===== config.mk =====
export PLATFORM = asap7
export DESIGN_NAME = axi_cdc_master_port
export DESIGN_NICKNAME = d
export VERILOG_FILES = /design/src/rtl/axi_cdc_pkg.sv /design/src/rtl/axi_resp_stage.sv /design/src/rtl/axi_cdc_master_port.sv
export SDC_FILE = /design/constraint.sdc
export NUM_CORES = 1
export LEC_CHECK = 0
export ABC_CLOCK_PERIOD_IN_PS = 730
export BUFFER_PORTS_ARGS = -buffer_cell BUFx2_ASAP7_75t_R
export CORE_AREA = 1.5 1.5 17.1 14.2
export CORNER = TC
export DETAILED_ROUTE_END_ITERATION = 7
export DIE_AREA = 0 0 18.6 15.7
export PLACE_DENSITY_LB_ADDON = 0.25
export SYNTH_ARGS = -nofsm -noshare
export SYNTH_HDL_FRONTEND = slang
export SYNTH_SLANG_ARGS = --single-unit

===== constraint.sdc =====
# times in ps, capacitances in fF
create_clock -name clk -period 730 [get_ports clk]
set_input_delay 109.5 -clock clk [delete_from_list [all_inputs] [get_ports clk]]
set_output_delay 109.5 -clock clk [all_outputs]
set_load 5 [all_outputs]

===== src/rtl/axi_cdc_pkg.sv =====
// Shared packet layouts, widths and counter helper for the AXI CDC master-side front end.
package axi_cdc_pkg;

  localparam int unsigned AR_PKT_W = 49;
  localparam int unsigned AW_PKT_W = 49;
  localparam int unsigned W_PKT_W  = 37;
  localparam int unsigned R_PKT_W  = 43;
  localparam int unsigned B_PKT_W  = 10;
  localparam int unsigned LEN_W    = 4;
  localparam int unsigned CNT_W    = 4;

  typedef struct packed {
    logic [7:0]  id;
    logic [31:0] addr;
    logic [3:0]  len;
    logic [2:0]  size;
    logic [1:0]  burst;
  } ar_pkt_t;

  typedef struct packed {
    logic [7:0]  id;
    logic [31:0] addr;
    logic [3:0]  len;
    logic [2:0]  size;
    logic [1:0]  burst;
  } aw_pkt_t;

  typedef struct packed {
    logic [7:0]  id;
    logic [31:0] data;
    logic [1:0]  resp;
    logic        last;
  } r_pkt_t;

  typedef struct packed {
    logic [31:0] data;
    logic [3:0]  strb;
    logic        last;
  } w_pkt_t;

  typedef struct packed {
    logic [7:0] id;
    logic [1:0] resp;
  } b_pkt_t;

  // Simultaneous increment and decrement leave the count unchanged.
  function automatic logic [CNT_W-1:0] cnt_next(input logic [CNT_W-1:0] c,
                                                input logic inc, input logic dec);
    case ({inc, dec})
      2'b10:   return c + 1'b1;
      2'b01:   return c - 1'b1;
      default: return c;
    endcase
  endfunction

endpackage


===== src/rtl/axi_resp_stage.sv =====
// One-entry registered pop stage: drains a FIFO read side onto a valid/ready response channel.
module axi_resp_stage
  import axi_cdc_pkg::*;
#(
  parameter int unsigned W = 43
) (
  input  logic         clk,
  input  logic         rst,
  input  logic         i_fifo_not_empty,
  input  logic [W-1:0] i_fifo_data,
  output logic         o_fifo_rd_en,
  output logic         o_valid,
  input  logic         i_ready,
  output logic [W-1:0] o_pkt
);

  logic         r_valid;
  logic [W-1:0] r_pkt;
  logic         w_pop;

  // Pop whenever the holding register is free or being drained this cycle.
  assign w_pop = i_fifo_not_empty && (!r_valid || i_ready);

  always_ff @(posedge clk) begin
    if (rst) begin
      r_valid <= 1'b0;
      r_pkt   <= '0;
    end else if (w_pop) begin
      r_valid <= 1'b1;
      r_pkt   <= i_fifo_data;
    end else if (r_valid && i_ready) begin
      r_valid <= 1'b0;
    end
  end

  assign o_fifo_rd_en = w_pop;
  assign o_valid      = r_valid;
  assign o_pkt        = r_pkt;

endmodule


===== src/rtl/axi_cdc_master_port.sv =====
// Fast-domain AXI master front end: feeds AR/AW/W CDC FIFOs, drains R/B FIFOs,
// limits outstanding bursts and checks WLAST against the accepted AWLEN.
module axi_cdc_master_port
  import axi_cdc_pkg::*;
#(
  parameter int unsigned MAX_RD = 8,
  parameter int unsigned MAX_WR = 8
) (
  input  logic                clk,
  input  logic                rst,
  input  logic                s_ar_valid,
  output logic                s_ar_ready,
  input  ar_pkt_t             s_ar_pkt,
  input  logic                s_aw_valid,
  output logic                s_aw_ready,
  input  aw_pkt_t             s_aw_pkt,
  input  logic                s_w_valid,
  output logic                s_w_ready,
  input  w_pkt_t              s_w_pkt,
  output logic                s_r_valid,
  input  logic                s_r_ready,
  output r_pkt_t              s_r_pkt,
  output logic                s_b_valid,
  input  logic                s_b_ready,
  output b_pkt_t              s_b_pkt,
  output logic                AR_wr_en,
  output logic [AR_PKT_W-1:0] AR_w_data,
  input  logic                AR_not_full,
  output logic                AW_wr_en,
  output logic [AW_PKT_W-1:0] AW_w_data,
  input  logic                AW_not_full,
  output logic                W_wr_en,
  output logic [W_PKT_W-1:0]  W_w_data,
  input  logic                W_not_full,
  output logic                R_rd_en,
  input  logic [R_PKT_W-1:0]  R_r_data,
  input  logic                R_not_empty,
  output logic                B_rd_en,
  input  logic [B_PKT_W-1:0]  B_r_data,
  input  logic                B_not_empty,
  output logic [CNT_W-1:0]    rd_outstanding,
  output logic [CNT_W-1:0]    wr_outstanding,
  output logic                wlast_err
);

  localparam int unsigned PTR_W = (MAX_WR > 1) ? $clog2(MAX_WR) : 1;

  function automatic logic [PTR_W-1:0] ptr_inc(input logic [PTR_W-1:0] p);
    return (p == PTR_W'(MAX_WR - 1)) ? '0 : p + 1'b1;
  endfunction

  logic [CNT_W-1:0] r_rd_cnt;
  logic [CNT_W-1:0] r_wr_cnt;
  logic [LEN_W-1:0] r_lenq [MAX_WR];
  logic [PTR_W-1:0] r_lenq_wr_ptr;
  logic [PTR_W-1:0] r_lenq_rd_ptr;
  logic [CNT_W-1:0] r_lenq_cnt;
  logic [LEN_W-1:0] r_beat_cnt;
  logic             r_wlast_err;

  logic             w_ar_hs;
  logic             w_aw_hs;
  logic             w_w_hs;
  logic             w_rd_dec;
  logic             w_wr_dec;
  logic             w_lenq_full;
  logic             w_lenq_empty;
  logic [LEN_W-1:0] w_lenq_head;
  logic             w_burst_end;
  logic             w_lenq_pop;

  // Address/data channels pass straight into the FIFO write sides.
  assign s_ar_ready = AR_not_full && (r_rd_cnt < CNT_W'(MAX_RD));
  assign w_ar_hs    = s_ar_valid && s_ar_ready;
  assign AR_wr_en   = w_ar_hs;
  assign AR_w_data  = s_ar_pkt;

  assign w_lenq_full  = (r_lenq_cnt == CNT_W'(MAX_WR));
  assign w_lenq_empty = (r_lenq_cnt == '0);

  assign s_aw_ready = AW_not_full && (r_wr_cnt < CNT_W'(MAX_WR)) && !w_lenq_full;
  assign w_aw_hs    = s_aw_valid && s_aw_ready;
  assign AW_wr_en   = w_aw_hs;
  assign AW_w_data  = s_aw_pkt;

  // W is gated on the registered queue count, so an AW in the same cycle does not open it.
  assign s_w_ready   = W_not_full && !w_lenq_empty;
  assign w_w_hs      = s_w_valid && s_w_ready;
  assign W_wr_en     = w_w_hs;
  assign W_w_data    = s_w_pkt;
  assign w_lenq_head = r_lenq[r_lenq_rd_ptr];
  assign w_burst_end = (r_beat_cnt == w_lenq_head);
  assign w_lenq_pop  = w_w_hs && w_burst_end;

  always_ff @(posedge clk) begin
    if (w_aw_hs) begin
      r_lenq[r_lenq_wr_ptr] <= s_aw_pkt.len;
    end
  end

  always_ff @(posedge clk) begin
    if (rst) begin
      r_lenq_wr_ptr <= '0;
      r_lenq_rd_ptr <= '0;
      r_lenq_cnt    <= '0;
    end else begin
      if (w_aw_hs)    r_lenq_wr_ptr <= ptr_inc(r_lenq_wr_ptr);
      if (w_lenq_pop) r_lenq_rd_ptr <= ptr_inc(r_lenq_rd_ptr);
      r_lenq_cnt <= cnt_next(r_lenq_cnt, w_aw_hs, w_lenq_pop);
    end
  end

  // Beat count, not the last bit, decides where a burst ends; disagreement is only flagged.
  always_ff @(posedge clk) begin
    if (rst) begin
      r_beat_cnt  <= '0;
      r_wlast_err <= 1'b0;
    end else if (w_w_hs) begin
      r_beat_cnt <= w_burst_end ? '0 : r_beat_cnt + 1'b1;
      if (s_w_pkt.last != w_burst_end) r_wlast_err <= 1'b1;
    end
  end

  axi_resp_stage #(.W(R_PKT_W)) u_r_stage (
    .clk              (clk),
    .rst              (rst),
    .i_fifo_not_empty (R_not_empty),
    .i_fifo_data      (R_r_data),
    .o_fifo_rd_en     (R_rd_en),
    .o_valid          (s_r_valid),
    .i_ready          (s_r_ready),
    .o_pkt            (s_r_pkt)
  );

  axi_resp_stage #(.W(B_PKT_W)) u_b_stage (
    .clk              (clk),
    .rst              (rst),
    .i_fifo_not_empty (B_not_empty),
    .i_fifo_data      (B_r_data),
    .o_fifo_rd_en     (B_rd_en),
    .o_valid          (s_b_valid),
    .i_ready          (s_b_ready),
    .o_pkt            (s_b_pkt)
  );

  assign w_rd_dec = s_r_valid && s_r_ready && s_r_pkt.last;
  assign w_wr_dec = s_b_valid && s_b_ready;

  always_ff @(posedge clk) begin
    if (rst) begin
      r_rd_cnt <= '0;
      r_wr_cnt <= '0;
    end else begin
      r_rd_cnt <= cnt_next(r_rd_cnt, w_ar_hs, w_rd_dec);
      r_wr_cnt <= cnt_next(r_wr_cnt, w_aw_hs, w_wr_dec);
    end
  end

  a_rd_no_underflow: assert property (@(posedge clk) disable iff (rst)
    !(w_rd_dec && r_rd_cnt == '0));
  a_wr_no_underflow: assert property (@(posedge clk) disable iff (rst)
    !(w_wr_dec && r_wr_cnt == '0));

  assign rd_outstanding = r_rd_cnt;
  assign wr_outstanding = r_wr_cnt;
  assign wlast_err      = r_wlast_err;

endmodule

==> impl_summary.log, run 1 <==
INFO  metric clk_root_buffer_cell = BUFx4
INFO  metric num-nets-final = just over 900
INFO  metric num_rows = 46
INFO  metric route.m3.wl = between 700 and 800 µm
INFO  metric wl_m2 = 630 µm
INFO  metric grt_first_pass_wirelength = roughly 2700 µm
INFO  metric worstRegToRegCells = 12
INFO  metric syn_area = approximately 86 µm²
INFO  metric holdPathStages = 2
INFO  metric share_comb_of_total_power = about 20%
INFO  metric most_common_library_cell_in_the_layout_ignoring_fill_and_taps = BUFx2
INFO  metric dp.final_hpwl = 1340 µm
INFO  metric grt_usage = 7.22%
INFO  metric syn_nets = just over 900
INFO  metric antennaDiodeCount = 0
INFO  metric leakage = around 86 nW
INFO  metric outcome = complete, no violations
INFO  metric cp_slowest_cell = DFFHQNx1
INFO  metric timing_worst_slew_pin_value = about 270 ps
INFO  metric crit_family = simple AND/OR/NAND/NOR gates
INFO  metric power-per-cell-area = ~6300 mW/mm²
INFO  metric slowest_delay = roughly 110 ps
INFO  metric postSynthCellCount = 722
INFO  metric viasPerCell = 6.89
INFO  metric max_slew_margin = ~14%
INFO  metric ys_seq_area_share = slightly below 40%
INFO  metric setup_viol_count_final = 0
INFO  metric routabilityCongestion = roughly 0.57
INFO  metric ys.warnings.count = 1
INFO  metric clock_tree.buffer_depth = 2
INFO  metric flow.area_growth_from_synthesis = 8.21%
INFO  metric critical_path_peak_fanout = 12
INFO  metric peakVddDrop = 2.39 mV
INFO  metric hold_slack = around 54 ps
INFO  metric switching_share = approximately 28%
INFO  metric wl = roughly 1700 µm
INFO  metric numClockSinks = around 110
INFO  metric netlist_top_cells_area = DFFHQNx1, BUFx2, OA211x2
INFO  metric cts-resized-gates = 0
INFO  metric tritoncts.num_buffers = 17
INFO  metric critPathKind = register to register
INFO  metric clkLatencyLatePin = just over 80 ps
INFO  metric clock_transition_at_path_regs = ~14 ps
INFO  metric boundaryPins = a little over 400
INFO  metric cts_tree = built
INFO  metric cp.arrival = 571 ps
INFO  metric max_cap_viol_count = 0
INFO  metric floorplan.core_area = 193 µm²
INFO  metric yosys.area.top_type_share = between 30% and 40%
INFO  metric hold_buffers = 0
INFO  metric grt_pass1_vias = around 5600
INFO  metric fp.dieArea = between 200 and 300 µm²
INFO  metric clock_tree.htree_level_count = 4
INFO  metric crit_buf_inv = 3
INFO  metric chipWidth = ~19 µm
INFO  metric numPortBuffers = around 150
INFO  metric netlist-cell-type-count = 36
INFO  metric finClkSkew = approximately 4.7 ps
INFO  metric crit_required = between 700 and 800 ps
INFO  metric grt_start_max_net_pins = 82
INFO  metric ff2ff_setup_slack = around 230 ps
INFO  metric drtPass1Iterations = 3
INFO  metric grt_overflow = 0
INFO  metric postLayoutCoreUtil = about half
INFO  metric hold_path.class = input port to register
INFO  metric report.final.slew_viol_count = 0
INFO  metric power.share.clock = between 40% and 50%
INFO  metric power_switching = approximately 0.16 mW
INFO  metric crit_path_end_kind = register
INFO  metric die-height = 15.7 µm
INFO  metric most-common-layout-cells = BUFx2, DFFHQNx1, INVx1, NAND2x1, OA211x2
INFO  metric ant_nets = 0
INFO  metric hold_violations = 0
INFO  metric synth_area_leader_cell = DFFHQNx1
INFO  metric synth_area_per_cell = ~0.12 µm²
INFO  metric final.min_clock_period = ~500 ps
INFO  metric detail_route.iter0.violations = around 130
INFO  metric maxClockFrequency = about 2.0 GHz
INFO  metric critical_path.reg2reg.endpoint = r_lenq_cnt[2]$_SDFFE_PP0P_
INFO  metric nFillCells = ~970
INFO  metric holdPathEnd = u_b_stage.o_valid$_SDFFE_PP0P_
INFO  metric report.power.total = around 0.59 mW
INFO  metric routedWlPerCell = approximately 2.1 µm
INFO  metric grt_setup_unrepaired = no
INFO  metric cts.repair_timing.setup_buffer_count = 0
INFO  metric drive_gt1_share = between 50 and 60%
INFO  metric power_frac_seq = 38.2%
INFO  metric crit_chain = INVx4 > AND2x2 > AO33x2 > OA21x2 > OR4x1 > OR4x1 > INVx1 > FAx1 > INVx1 > OR5x1 > AND4x1 > AO21x1
INFO  metric worstHoldStart = B_not_empty
INFO  metric setup-tns-final = 0 ps
INFO  metric routed-wl-m4 = approximately 210 µm
INFO  metric cellInternalPower = 0.422 mW
INFO  metric post-route-period-util = between 60 and 70%
INFO  metric post-route-drc-count = 0
INFO  metric floorplan.initialDensity = ~44%
INFO  metric routed-via-count = roughly 5700
INFO  metric startpoint_type = register
INFO  metric yosys_register_bits = between 100 and 150
## metrics by stage
step | std cells | setup slack (ps) | instance area, µm²
2_1_floorplan | 722 | 300 | 85.8
3_3_place_gp | 793 | 238 | 86.5
6_report | 825 | 227 | 92.8
4_1_cts | 825 | 231 | 92.8
3_5_place_dp | 793 | 228 | 86.5
5_1_grt | 825 | 213 | 92.8
## power groups by stage
stage               Sequential [mW]  Combinational [mW]  Clock [mW]
finish                        0.224               0.118       0.243
global route                  0.225               0.124       0.253
CTS                           0.224               0.119       0.246
detailed placement            0.229               0.118           0
global placement              0.229               0.117           0
floorplan                     0.227               0.127           0
## metal layers
layer  GRT usage [%]  vias up  part of all wire [%]
M1                 -     2180                     -
M2              14.5     2840                    36
M3              12.4      356                    42
M4              4.41      267                    12
M5              3.95       44                   9.0
M6              1.08        0                   1.3
M7                 0        -                     0
## kinds of logic (layout without fill, tap and decap cells)
| group | Yosys count | in the layout | synth area share (%) |
|---|---|---|---|
| buffers and inverters | 260 | 271 | 19.7 |
| and+or+nand+nor | 203 | 203 | 21.6 |
| AOI/OAI and AO/OA | 132 | 132 | 17.5 |
| DFF | 113 | 113 | 38.4 |
| xor gates and xnor gates | 10 | 10 | 1.89 |
| adders and majority gates | 4 | 4 | 0.952 |
## Yosys cell counts, drive strengths merged
master,n
FA,4
AND4,7
OAI21,7
AND2,20
OR2,57
NAND2,64
OR3,11
AO31,2
NAND3,1
OA31,1
NOR3,4
OR5,1
DFFHQN,113
OA21,28
XOR2,2
NOR2,23
OR4,6
AND3,9
INV,92
AO33,8
BUF,168
OA211,59
AO32,1
AO21,24
AOI211,2
XNOR2,8
## flip-flops by register name, indices dropped and copies added, names as in the netlist, named ones only
signal	flops
r_lenq	32
u_r_stage.o_pkt	43
u_b_stage.o_pkt	10
wr_outstanding	4
wlast_err	1
r_lenq_cnt	4
r_lenq_wr_ptr	3
r_beat_cnt	4
rd_outstanding	4
u_r_stage.o_valid	1
u_b_stage.o_valid	1
r_lenq_rd_ptr	3
## area by class of cell
cell class                      instances  area, µm²  share of cell area, %
Clock buffer                           22       5.09                   5.48
Multi-Input combinational cell        349       36.0                   38.7
Inverter                               92       4.23                   4.56
Sequential cell                       113       33.0                   35.5
Timing Repair Buffer                  147       10.7                   11.6
Clock inverter                         10       1.18                   1.27
Tap cell                               92       2.68                   2.89
## worst max-delay path by stage
stage	endpoint	from	slack [ps]	depth (start not counted)
global placement	r_lenq_cnt[2]$_SDFFE_PP0P_	register	238	12
floorplan	wr_outstanding[3]$_SDFFE_PP0P_	AW_not_full	300	12
finish	r_lenq_cnt[2]$_SDFFE_PP0P_	register	227	12
detailed placement	r_lenq_cnt[2]$_SDFFE_PP0P_	register	228	12
global route	r_lenq_cnt[2]$_SDFFE_PP0P_	register	213	12
CTS	r_lenq_cnt[2]$_SDFFE_PP0P_	register	231	12
Note: power is estimated with default switching activity, not from simulation.
==> run 2, diff against run 1 <==
--- a/config.mk
+++ b/config.mk
@@ -5,12 +5,13 @@
 export SDC_FILE = /design/constraint.sdc
 export NUM_CORES = 1
 export LEC_CHECK = 0
-export ABC_CLOCK_PERIOD_IN_PS = 730
+export ABC_AREA = 1
+export ABC_CLOCK_PERIOD_IN_PS = 520
 export BUFFER_PORTS_ARGS = -buffer_cell BUFx2_ASAP7_75t_R
-export CORE_AREA = 1.5 1.5 17.1 14.2
+export CORE_AREA = 1.5 1.5 17.6 14.6
 export CORNER = TC
 export DETAILED_ROUTE_END_ITERATION = 7
-export DIE_AREA = 0 0 18.6 15.7
+export DIE_AREA = 0 0 19.1 16.1
 export PLACE_DENSITY_LB_ADDON = 0.25
 export SYNTH_ARGS = -nofsm -noshare
 export SYNTH_HDL_FRONTEND = slang
==> constraint.sdc (replaced) <==
# times in ps, capacitances in fF
create_clock -name clk -period 520 [get_ports clk]
set_input_delay 78 -clock clk [delete_from_list [all_inputs] [get_ports clk]]
set_output_delay 78 -clock clk [all_outputs]
set_load 5 [all_outputs]
==> impl_summary.log, run 2 <==
INFO  metric ys.warnings.count = 1 (unchanged)
INFO  metric dp.final_hpwl = 1550 µm (+16%)
INFO  metric post-place-ws = 62.1 ps (-165 ps)
INFO  metric clk_root_buffer_cell = BUFx4
INFO  metric startpoint_type = register
INFO  metric most_common_library_cell_in_the_layout_ignoring_fill_and_taps = BUFx2
INFO  metric route.m3.wl = 764 µm (+4.9%)
INFO  metric grt_pass1_vias = 5780 (+3.9%)
INFO  metric netlist-cell-type-count = 32 (-11%)
INFO  metric crit_path_end_kind = register
INFO  metric antennaDiodeCount = 0 (unchanged)
INFO  metric post-synth-top-count-cell = BUFx2
INFO  metric yosys.area.top_type_share = 36.2% (-2.3 points)
INFO  metric cts.repair_timing.setup_buffer_count = 0 (unchanged)
INFO  metric tritoncts.num_buffers = 17 (unchanged)
INFO  metric setup_viol_count_final = 0 (unchanged)
INFO  metric most-common-layout-cells = BUFx2, INVx1, DFFHQNx1, OA21x2, NOR2x1
INFO  metric postSynthCellCount = 789 (+9.3%)
INFO  metric routed-via-count = 5970 (+5.0%)
INFO  metric leakage = 87.1 nW (+1.6%)
INFO  metric timing_worst_slew_pin_value = 271 ps (-3.93 ps)
INFO  metric num-nets-final = 992 (+7.4%)
INFO  metric numPortBuffers = 146 (unchanged)
INFO  metric netlist_top_cells_area = DFFHQNx1, BUFx2, OA21x2
INFO  metric routed-wl-m4 = 240 µm (+16%)
INFO  metric multiInputGateArea = 39.1 µm² (+8.6%)
INFO  metric report.final.slew_viol_count = 0 (unchanged)
INFO  metric ff_latch_area = 33.0 µm² (unchanged)
INFO  metric drtPass1Iterations = 3 (unchanged)
INFO  metric post-route-drc-count = 0 (unchanged)
INFO  metric max_cap_viol_count = 0 (unchanged)
INFO  metric syn_nets = 993 (+7.2%)
INFO  metric cts_tree = built
INFO  metric max_slew_margin = 15.3% (+1.2 points)
INFO  metric hold_buffers = 0 (unchanged)
INFO  metric clock_tree.htree_level_count = 4 (unchanged)
INFO  metric grt_start_max_net_pins = 71 (-13%)
INFO  metric post-route-period-util = 87.9% (+19 points)
INFO  metric routedWlPerCell = 2.22 µm (+4.7%)
INFO  metric holdPathStages = 2 (unchanged)
INFO  metric grt_setup_unrepaired = no
INFO  metric numClockSinks = 113 (unchanged)
INFO  metric top_layer = M7
INFO  metric outcome = complete, no violations
INFO  metric drive_gt1_share = 42.3% (-8.4 points)
INFO  metric clock_tree.buffer_depth = 2 (unchanged)
INFO  metric setup-tns-final = 0 ps (unchanged)
INFO  metric worstRegToRegCells = 15 (+3)
INFO  metric nFillCells = 1065 (+10%)
INFO  metric grt_usage = 7.79% (+0.57 points)
INFO  metric routabilityCongestion = 0.532 (-7.4%)
INFO  metric hold_violations = 0 (unchanged)
INFO  metric final.min_clock_period = 457 ps (-46.0 ps)
INFO  metric ys_seq_area_share = 36.2% (-2.3 points)
INFO  metric peakVddDrop = 2.70 mV (+13%)
INFO  metric flow.area_growth_from_synthesis = 6.93%
INFO  metric die-height = 16.1 µm (+2.5%)
INFO  metric power-per-cell-area = 7880 mW/mm² (+25%)
INFO  metric syn_area = 91.1 µm² (+6.3%)
INFO  metric floorplan.core_area = 208 µm² (+7.6%)
INFO  metric critical_path_peak_fanout = 13 (+1)
INFO  metric chipWidth = 19.1 µm (+2.7%)
INFO  metric critPathKind = register to register
INFO  metric wl_m2 = 703 µm (+12%)
INFO  metric finClkSkew = 5.11 ps (+0.377 ps)
INFO  metric clock_transition_at_path_regs = 17 ps (+3 ps)
INFO  metric viasPerCell = 6.66 (-3.4%)
INFO  metric boundaryPins = 407 (unchanged)
INFO  metric detail_route.iter0.violations = 74 (-44%)
INFO  metric wl = 1990 µm (+14%)
INFO  metric setup_slack_of_the_critical_path_after_layout = 63.0 ps (-164 ps)
INFO  metric hold_path.class = input port to register
INFO  metric num_rows = 48 (+4.3%)
INFO  metric ff2ff_setup_slack = 63 ps (-164 ps)
INFO  metric ant_nets = 0 (unchanged)
INFO  metric maxClockFrequency = 2.19 GHz (+10%)
INFO  metric largest_reg_flops = 43 (unchanged)
INFO  metric cts-resized-gates = 0 (unchanged)
INFO  metric clkLatencyLatePin = 84 ps (+2 ps)
INFO  metric fp.dieArea = 308 µm² (+5.3%)
INFO  metric grt_first_pass_wirelength = 3010 µm (+10%)
INFO  metric post_synth_most_frequent_cells = BUFx2, INVx1, DFFHQNx1
INFO  metric floorplan.initialDensity = 43.8% (-0.56 points)
INFO  metric ys.flop_type = DFFHQNx1
INFO  metric grt_overflow = 0 (unchanged)
INFO  metric crit_required = 589 ps (-209 ps)
INFO  metric yosys_register_bits = 113 (unchanged)
INFO  metric synth_area_per_cell = 0.116 µm² (-2.8%)
INFO  metric async_flop_share = 0% (unchanged)
INFO  metric synth_area_leader_cell = DFFHQNx1
INFO  metric cp.arrival = 526 ps (-45 ps)
[run 2: changes by cell type after synthesis, moves of 15 or more]
cell,before,now
AOI21x1,0,30
NAND2x1,63,38
INVx1,87,118
AO21x1,24,39
OR2x2,57,6
OA211x2,59,13
OAI21x1,7,35
OA21x2,28,96
NOR2x1,23,56
[run 2: kinds of logic after synthesis]
logic type                 Yosys count  share of synthesized area, %
buffers and inverters              296                          21.0
AOI/OAI and AO/OA                  213                          24.5
and+or+nand+nor                    157                          16.4
DFF                                113                          36.2
xor gates and xnor gates             6                          1.07
adders and majority gates            4                         0.896
[run 2: cell type report]
class	count	share of cell area, %
repair buffers	151	11.4
well taps	96	2.87
flip-flops and latches	113	33.8
multi-input cells	380	40.1
clock buffers	18	3.58
inverters	125	5.88
clock inverters	14	2.41
[run 2: worst paths after layout]
check                                start                         endpoint
max                               register       r_lenq_cnt[2]$_SDFFE_PP0P_
min                            R_r_data[4]  u_r_stage.o_pkt[4]$_SDFFE_PP0P_
max reg2reg                       register       r_lenq_cnt[2]$_SDFFE_PP0P_
min reg2reg  r_lenq_rd_ptr[1]$_SDFFE_PP0P_                         register
[run 2: through the flow]
stage,area (µm²),cells,util [%],hold slack [ps],power (mW)
2_1_floorplan,91.1,789,-,61.1,0.494
6_report,97.5,897,46.9,15.8,0.768
3_3_place_gp,91.6,865,44.1,63.4,0.483
5_1_grt,97.5,897,46.9,8.96,0.791
4_1_cts,97.5,897,46.9,12.6,0.773
3_5_place_dp,91.6,865,44.1,64.4,0.485
[run 2: power by group]
part	total [mW]	internal (mW)	leakage, nW	switching, mW
Clock	0.292	0.155	7.06	0.136
Combinational	0.167	0.0747	54.7	0.0923
Sequential	0.309	0.292	25.3	0.0170
[run 2: worst max-delay path, stage by stage (launching register included)]
cell,delay [ps]
DFFHQNx1,87
BUFx3,55
AOI21x1,20
NAND2x1,19
INVx1,13
OAI21x1,20
NAND3x1,17
NAND2x2,15
NOR2x2,16
NAND3x2,30
NOR2x2,31
FAx1,31
XOR2x2,32
OA21x2,23
OAI21x1,10
NOR2x1,16
[run 2: layer usage]
metal,vias to the layer above,track usage (%)
M1,2327,-
M2,2951,15.1
M3,311,12.3
M4,281,4.93
M5,84,4.99
M6,16,1.26
M7,-,1.49
==> run 3, diff against run 2 <==
--- a/config.mk
+++ b/config.mk
@@ -6,12 +6,12 @@
 export NUM_CORES = 1
 export LEC_CHECK = 0
 export ABC_AREA = 1
-export ABC_CLOCK_PERIOD_IN_PS = 520
+export ABC_CLOCK_PERIOD_IN_PS = 370
 export BUFFER_PORTS_ARGS = -buffer_cell BUFx2_ASAP7_75t_R
-export CORE_AREA = 1.5 1.5 17.6 14.6
+export CORE_AREA = 1.5 1.5 18.1 15
 export CORNER = TC
 export DETAILED_ROUTE_END_ITERATION = 7
-export DIE_AREA = 0 0 19.1 16.1
+export DIE_AREA = 0 0 19.6 16.5
 export PLACE_DENSITY_LB_ADDON = 0.25
 export SYNTH_ARGS = -nofsm -noshare
 export SYNTH_HDL_FRONTEND = slang
==> constraint.sdc (replaced) <==
# times in ps, capacitances in fF
create_clock -name clk -period 370 [get_ports clk]
set_input_delay 55.5 -clock clk [delete_from_list [all_inputs] [get_ports clk]]
set_output_delay 55.5 -clock clk [all_outputs]
set_load 5 [all_outputs]
==> impl_summary.log, run 3 (synthesis results as in run 2) <==
INFO  metric ant_nets = 0 (unchanged)
INFO  metric cp.arrival = 431 ps (-95 ps)
INFO  metric max_slew_margin = 67.8% (+52 points)
INFO  metric placedCellCount = 881 (+1.8%)
INFO  metric clock_transition_at_path_regs = 15 ps (-2 ps)
INFO  metric die-height = 16.5 µm (+2.5%)
INFO  metric viasPerCell = 6.31 (-5.2%)
INFO  metric crit_required = 437 ps (-151 ps)
INFO  metric clkLatencyLatePin = 83 ps (about the same)
INFO  metric routedWlPerCell = 2.00 µm (-9.7%)
INFO  metric nFillCells = 1207 (+13%)
INFO  metric startpoint_type = register
INFO  metric clk_root_buffer_cell = BUFx4
INFO  metric worstRegToRegCells = 15 (unchanged)
INFO  metric dp.final_hpwl = 1500 µm (-3.0%)
INFO  metric num-nets-final = 1071 (+8.0%)
INFO  metric cts_tree = built
INFO  metric boundaryPins = 407 (unchanged)
INFO  metric grt_start_max_net_pins = 38 (-46%)
INFO  metric routed-via-count = 6173 (+3.4%)
INFO  metric numPortBuffers = 146 (unchanged)
INFO  metric peakVddDrop = 4.23 mV (+57%)
INFO  metric wl = 1960 µm (-1.5%)
INFO  metric timing_worst_slew_pin_value = 103 ps (-168 ps)
INFO  metric clock_tree.htree_level_count = 4 (unchanged)
INFO  metric finClkSkew = 5.04 ps (-0.0685 ps)
INFO  metric largest_reg_flops = 43 (unchanged)
INFO  metric setup_viol_count_final = 0 (unchanged)
INFO  metric report.final.slew_viol_count = 0 (unchanged)
INFO  metric grt_overflow = 0 (unchanged)
INFO  metric grt_pass1_vias = 5836 (+0.97%)
INFO  metric most-common-layout-cells = BUFx2, INVx1, DFFHQNx1, OA21x2, NOR2x1
INFO  metric post-route-drc-count = 0 (unchanged)
INFO  metric grt_setup_unrepaired = yes
INFO  metric drtPass1Iterations = 3 (unchanged)
INFO  metric leakage = 98.4 nW (+13%)
INFO  metric floorplan.initialDensity = 41.6% (-2.3 points)
INFO  metric routabilityCongestion = 0.535 (+0.64%)
INFO  metric num_rows = 49 (+2.1%)
INFO  metric grt_first_pass_wirelength = 2960 µm (-1.6%)
INFO  metric hold_path.class = input port to register
INFO  metric crit_path_end_kind = register
INFO  metric critical_path_peak_fanout = 13 (unchanged)
INFO  metric flow.area_growth_from_synthesis = 15.3%
INFO  metric holdPathEnd = r_lenq[1][1]$_DFFE_PP_
INFO  metric detail_route.iter0.violations = 86 (+16%)
INFO  metric clock_tree.buffer_depth = 2 (unchanged)
INFO  metric critical_path.reg2reg.endpoint = r_lenq_cnt[2]$_SDFFE_PP0P_
INFO  metric holdPathStages = 2 (unchanged)
INFO  metric power-per-cell-area = 10900 mW/mm² (+38%)
INFO  metric critPathKind = register to register
INFO  metric post-route-period-util = 98.2% (+10 points)
INFO  metric worstHoldStart = s_aw_pkt[6]
INFO  metric grt_usage = 7.30% (-0.49 points)
INFO  metric antennaDiodeCount = 0 (unchanged)
INFO  metric most_common_library_cell_in_the_layout_ignoring_fill_and_taps = BUFx2
INFO  metric drive_gt1_share = 47.6% (+5.3 points)
INFO  metric max_cap_viol_count = 0 (unchanged)
INFO  metric hold_violations = 0 (unchanged)
INFO  metric floorplan.core_area = 219 µm² (+5.5%)
INFO  metric final.min_clock_period = 363 ps (-93.6 ps)
INFO  metric chipWidth = 19.6 µm (+2.6%)
INFO  metric maxClockFrequency = 2.75 GHz (+26%)
INFO  metric ff2ff_setup_slack = 7 ps (-56 ps)
INFO  metric tritoncts.num_buffers = 17 (unchanged)
INFO  metric outcome = complete, no violations
INFO  metric setup-tns-final = 0 ps (unchanged)
INFO  metric numClockSinks = 113 (unchanged)
INFO  metric fp.dieArea = 323 µm² (+5.2%)
INFO  metric final_cells = 978 (+9.0%)
[run 3: layout make-up]
class	instances	area, µm²	share of cell area [%]
Inverter	125	5.73	5.45
Clock buffer	20	4.45	4.23
Tap cell	98	2.86	2.72
Multi-Input combinational cell	380	39.1	37.2
Sequential cell	113	33.0	31.3
Timing Repair Buffer	230	17.7	16.9
Clock inverter	12	2.32	2.21
[run 3: worst max path at each step]
stage,endpoint,from,cells past startpoint
6_report,r_lenq_cnt[2]$_SDFFE_PP0P_,register,15
5_1_grt,r_lenq_cnt[2]$_SDFFE_PP0P_,register,15
4_1_cts,AW_wr_en,r_lenq_cnt[2]$_SDFFE_PP0P_,6
3_5_place_dp,r_lenq_cnt[2]$_SDFFE_PP0P_,register,15
3_3_place_gp,r_lenq_cnt[2]$_SDFFE_PP0P_,register,15
2_1_floorplan,r_lenq_cnt[2]$_SDFFE_PP0P_,register,16
[run 3: metrics by stage]
| step | area, µm² | setup WS, ps | util, % | hold WS, ps | power (mW) |
|---|---|---|---|---|---|
| 2_1_floorplan | 91.1 | -16.7 | - | 60.6 | 0.695 |
| 3_3_place_gp | 93.1 | 3.77 | 42.4 | 65.7 | 0.684 |
| 3_5_place_dp | 93.1 | -2.41 | 42.4 | 64.7 | 0.684 |
| 4_1_cts | 104 | 2.05 | 47.2 | 4.68 | 1.15 |
| 5_1_grt | 105 | -8.17 | 47.9 | 1.78 | 1.18 |
| 6_report | 105 | 6.62 | 47.9 | 7.64 | 1.15 |
[run 3: power by group]
part / total (mW) / leakage (nW) / switching (mW) / internal [mW]
Sequential: 0.433 / 25.3 / 0.0229 / 0.410
Clock: 0.463 / 8.38 / 0.188 / 0.275
Combinational: 0.250 / 64.8 / 0.133 / 0.117
[run 3: per-layer routing]
metal | global-route usage [%] | vias up | routed length (µm)
M2 | 14.8 | 3030 | 737
M1 | - | 2484 | -
M6 | 2.07 | 4 | 54
M7 | 0 | - | 0
M4 | 4.72 | 265 | 235
M3 | 11.7 | 290 | 741
M5 | 4.02 | 100 | 189
[run 3: timing repair]
item	4_1_cts	5_1_grt
hold buffers	47	0
pin swaps	1	7
resized for setup	0	5
setup buffers	3	15
endpoints found under the setup margin	2	6
hold endpoints to repair	47	0
[run 3: critical path, stage by stage (launching register included)]
cell and delay [ps]:
DFFHQNx1 66, BUFx6f 35, NOR2x1 18, INVx1 12, AOI21x1 13, OAI21x1 16, NAND3x1 25, NAND2x2 13
NOR2x2 15, NAND3x2 14, NOR2x2 14, FAx1 20, XOR2x2 40, OA21x2 23, OAI21x1 10, NOR2x1 13
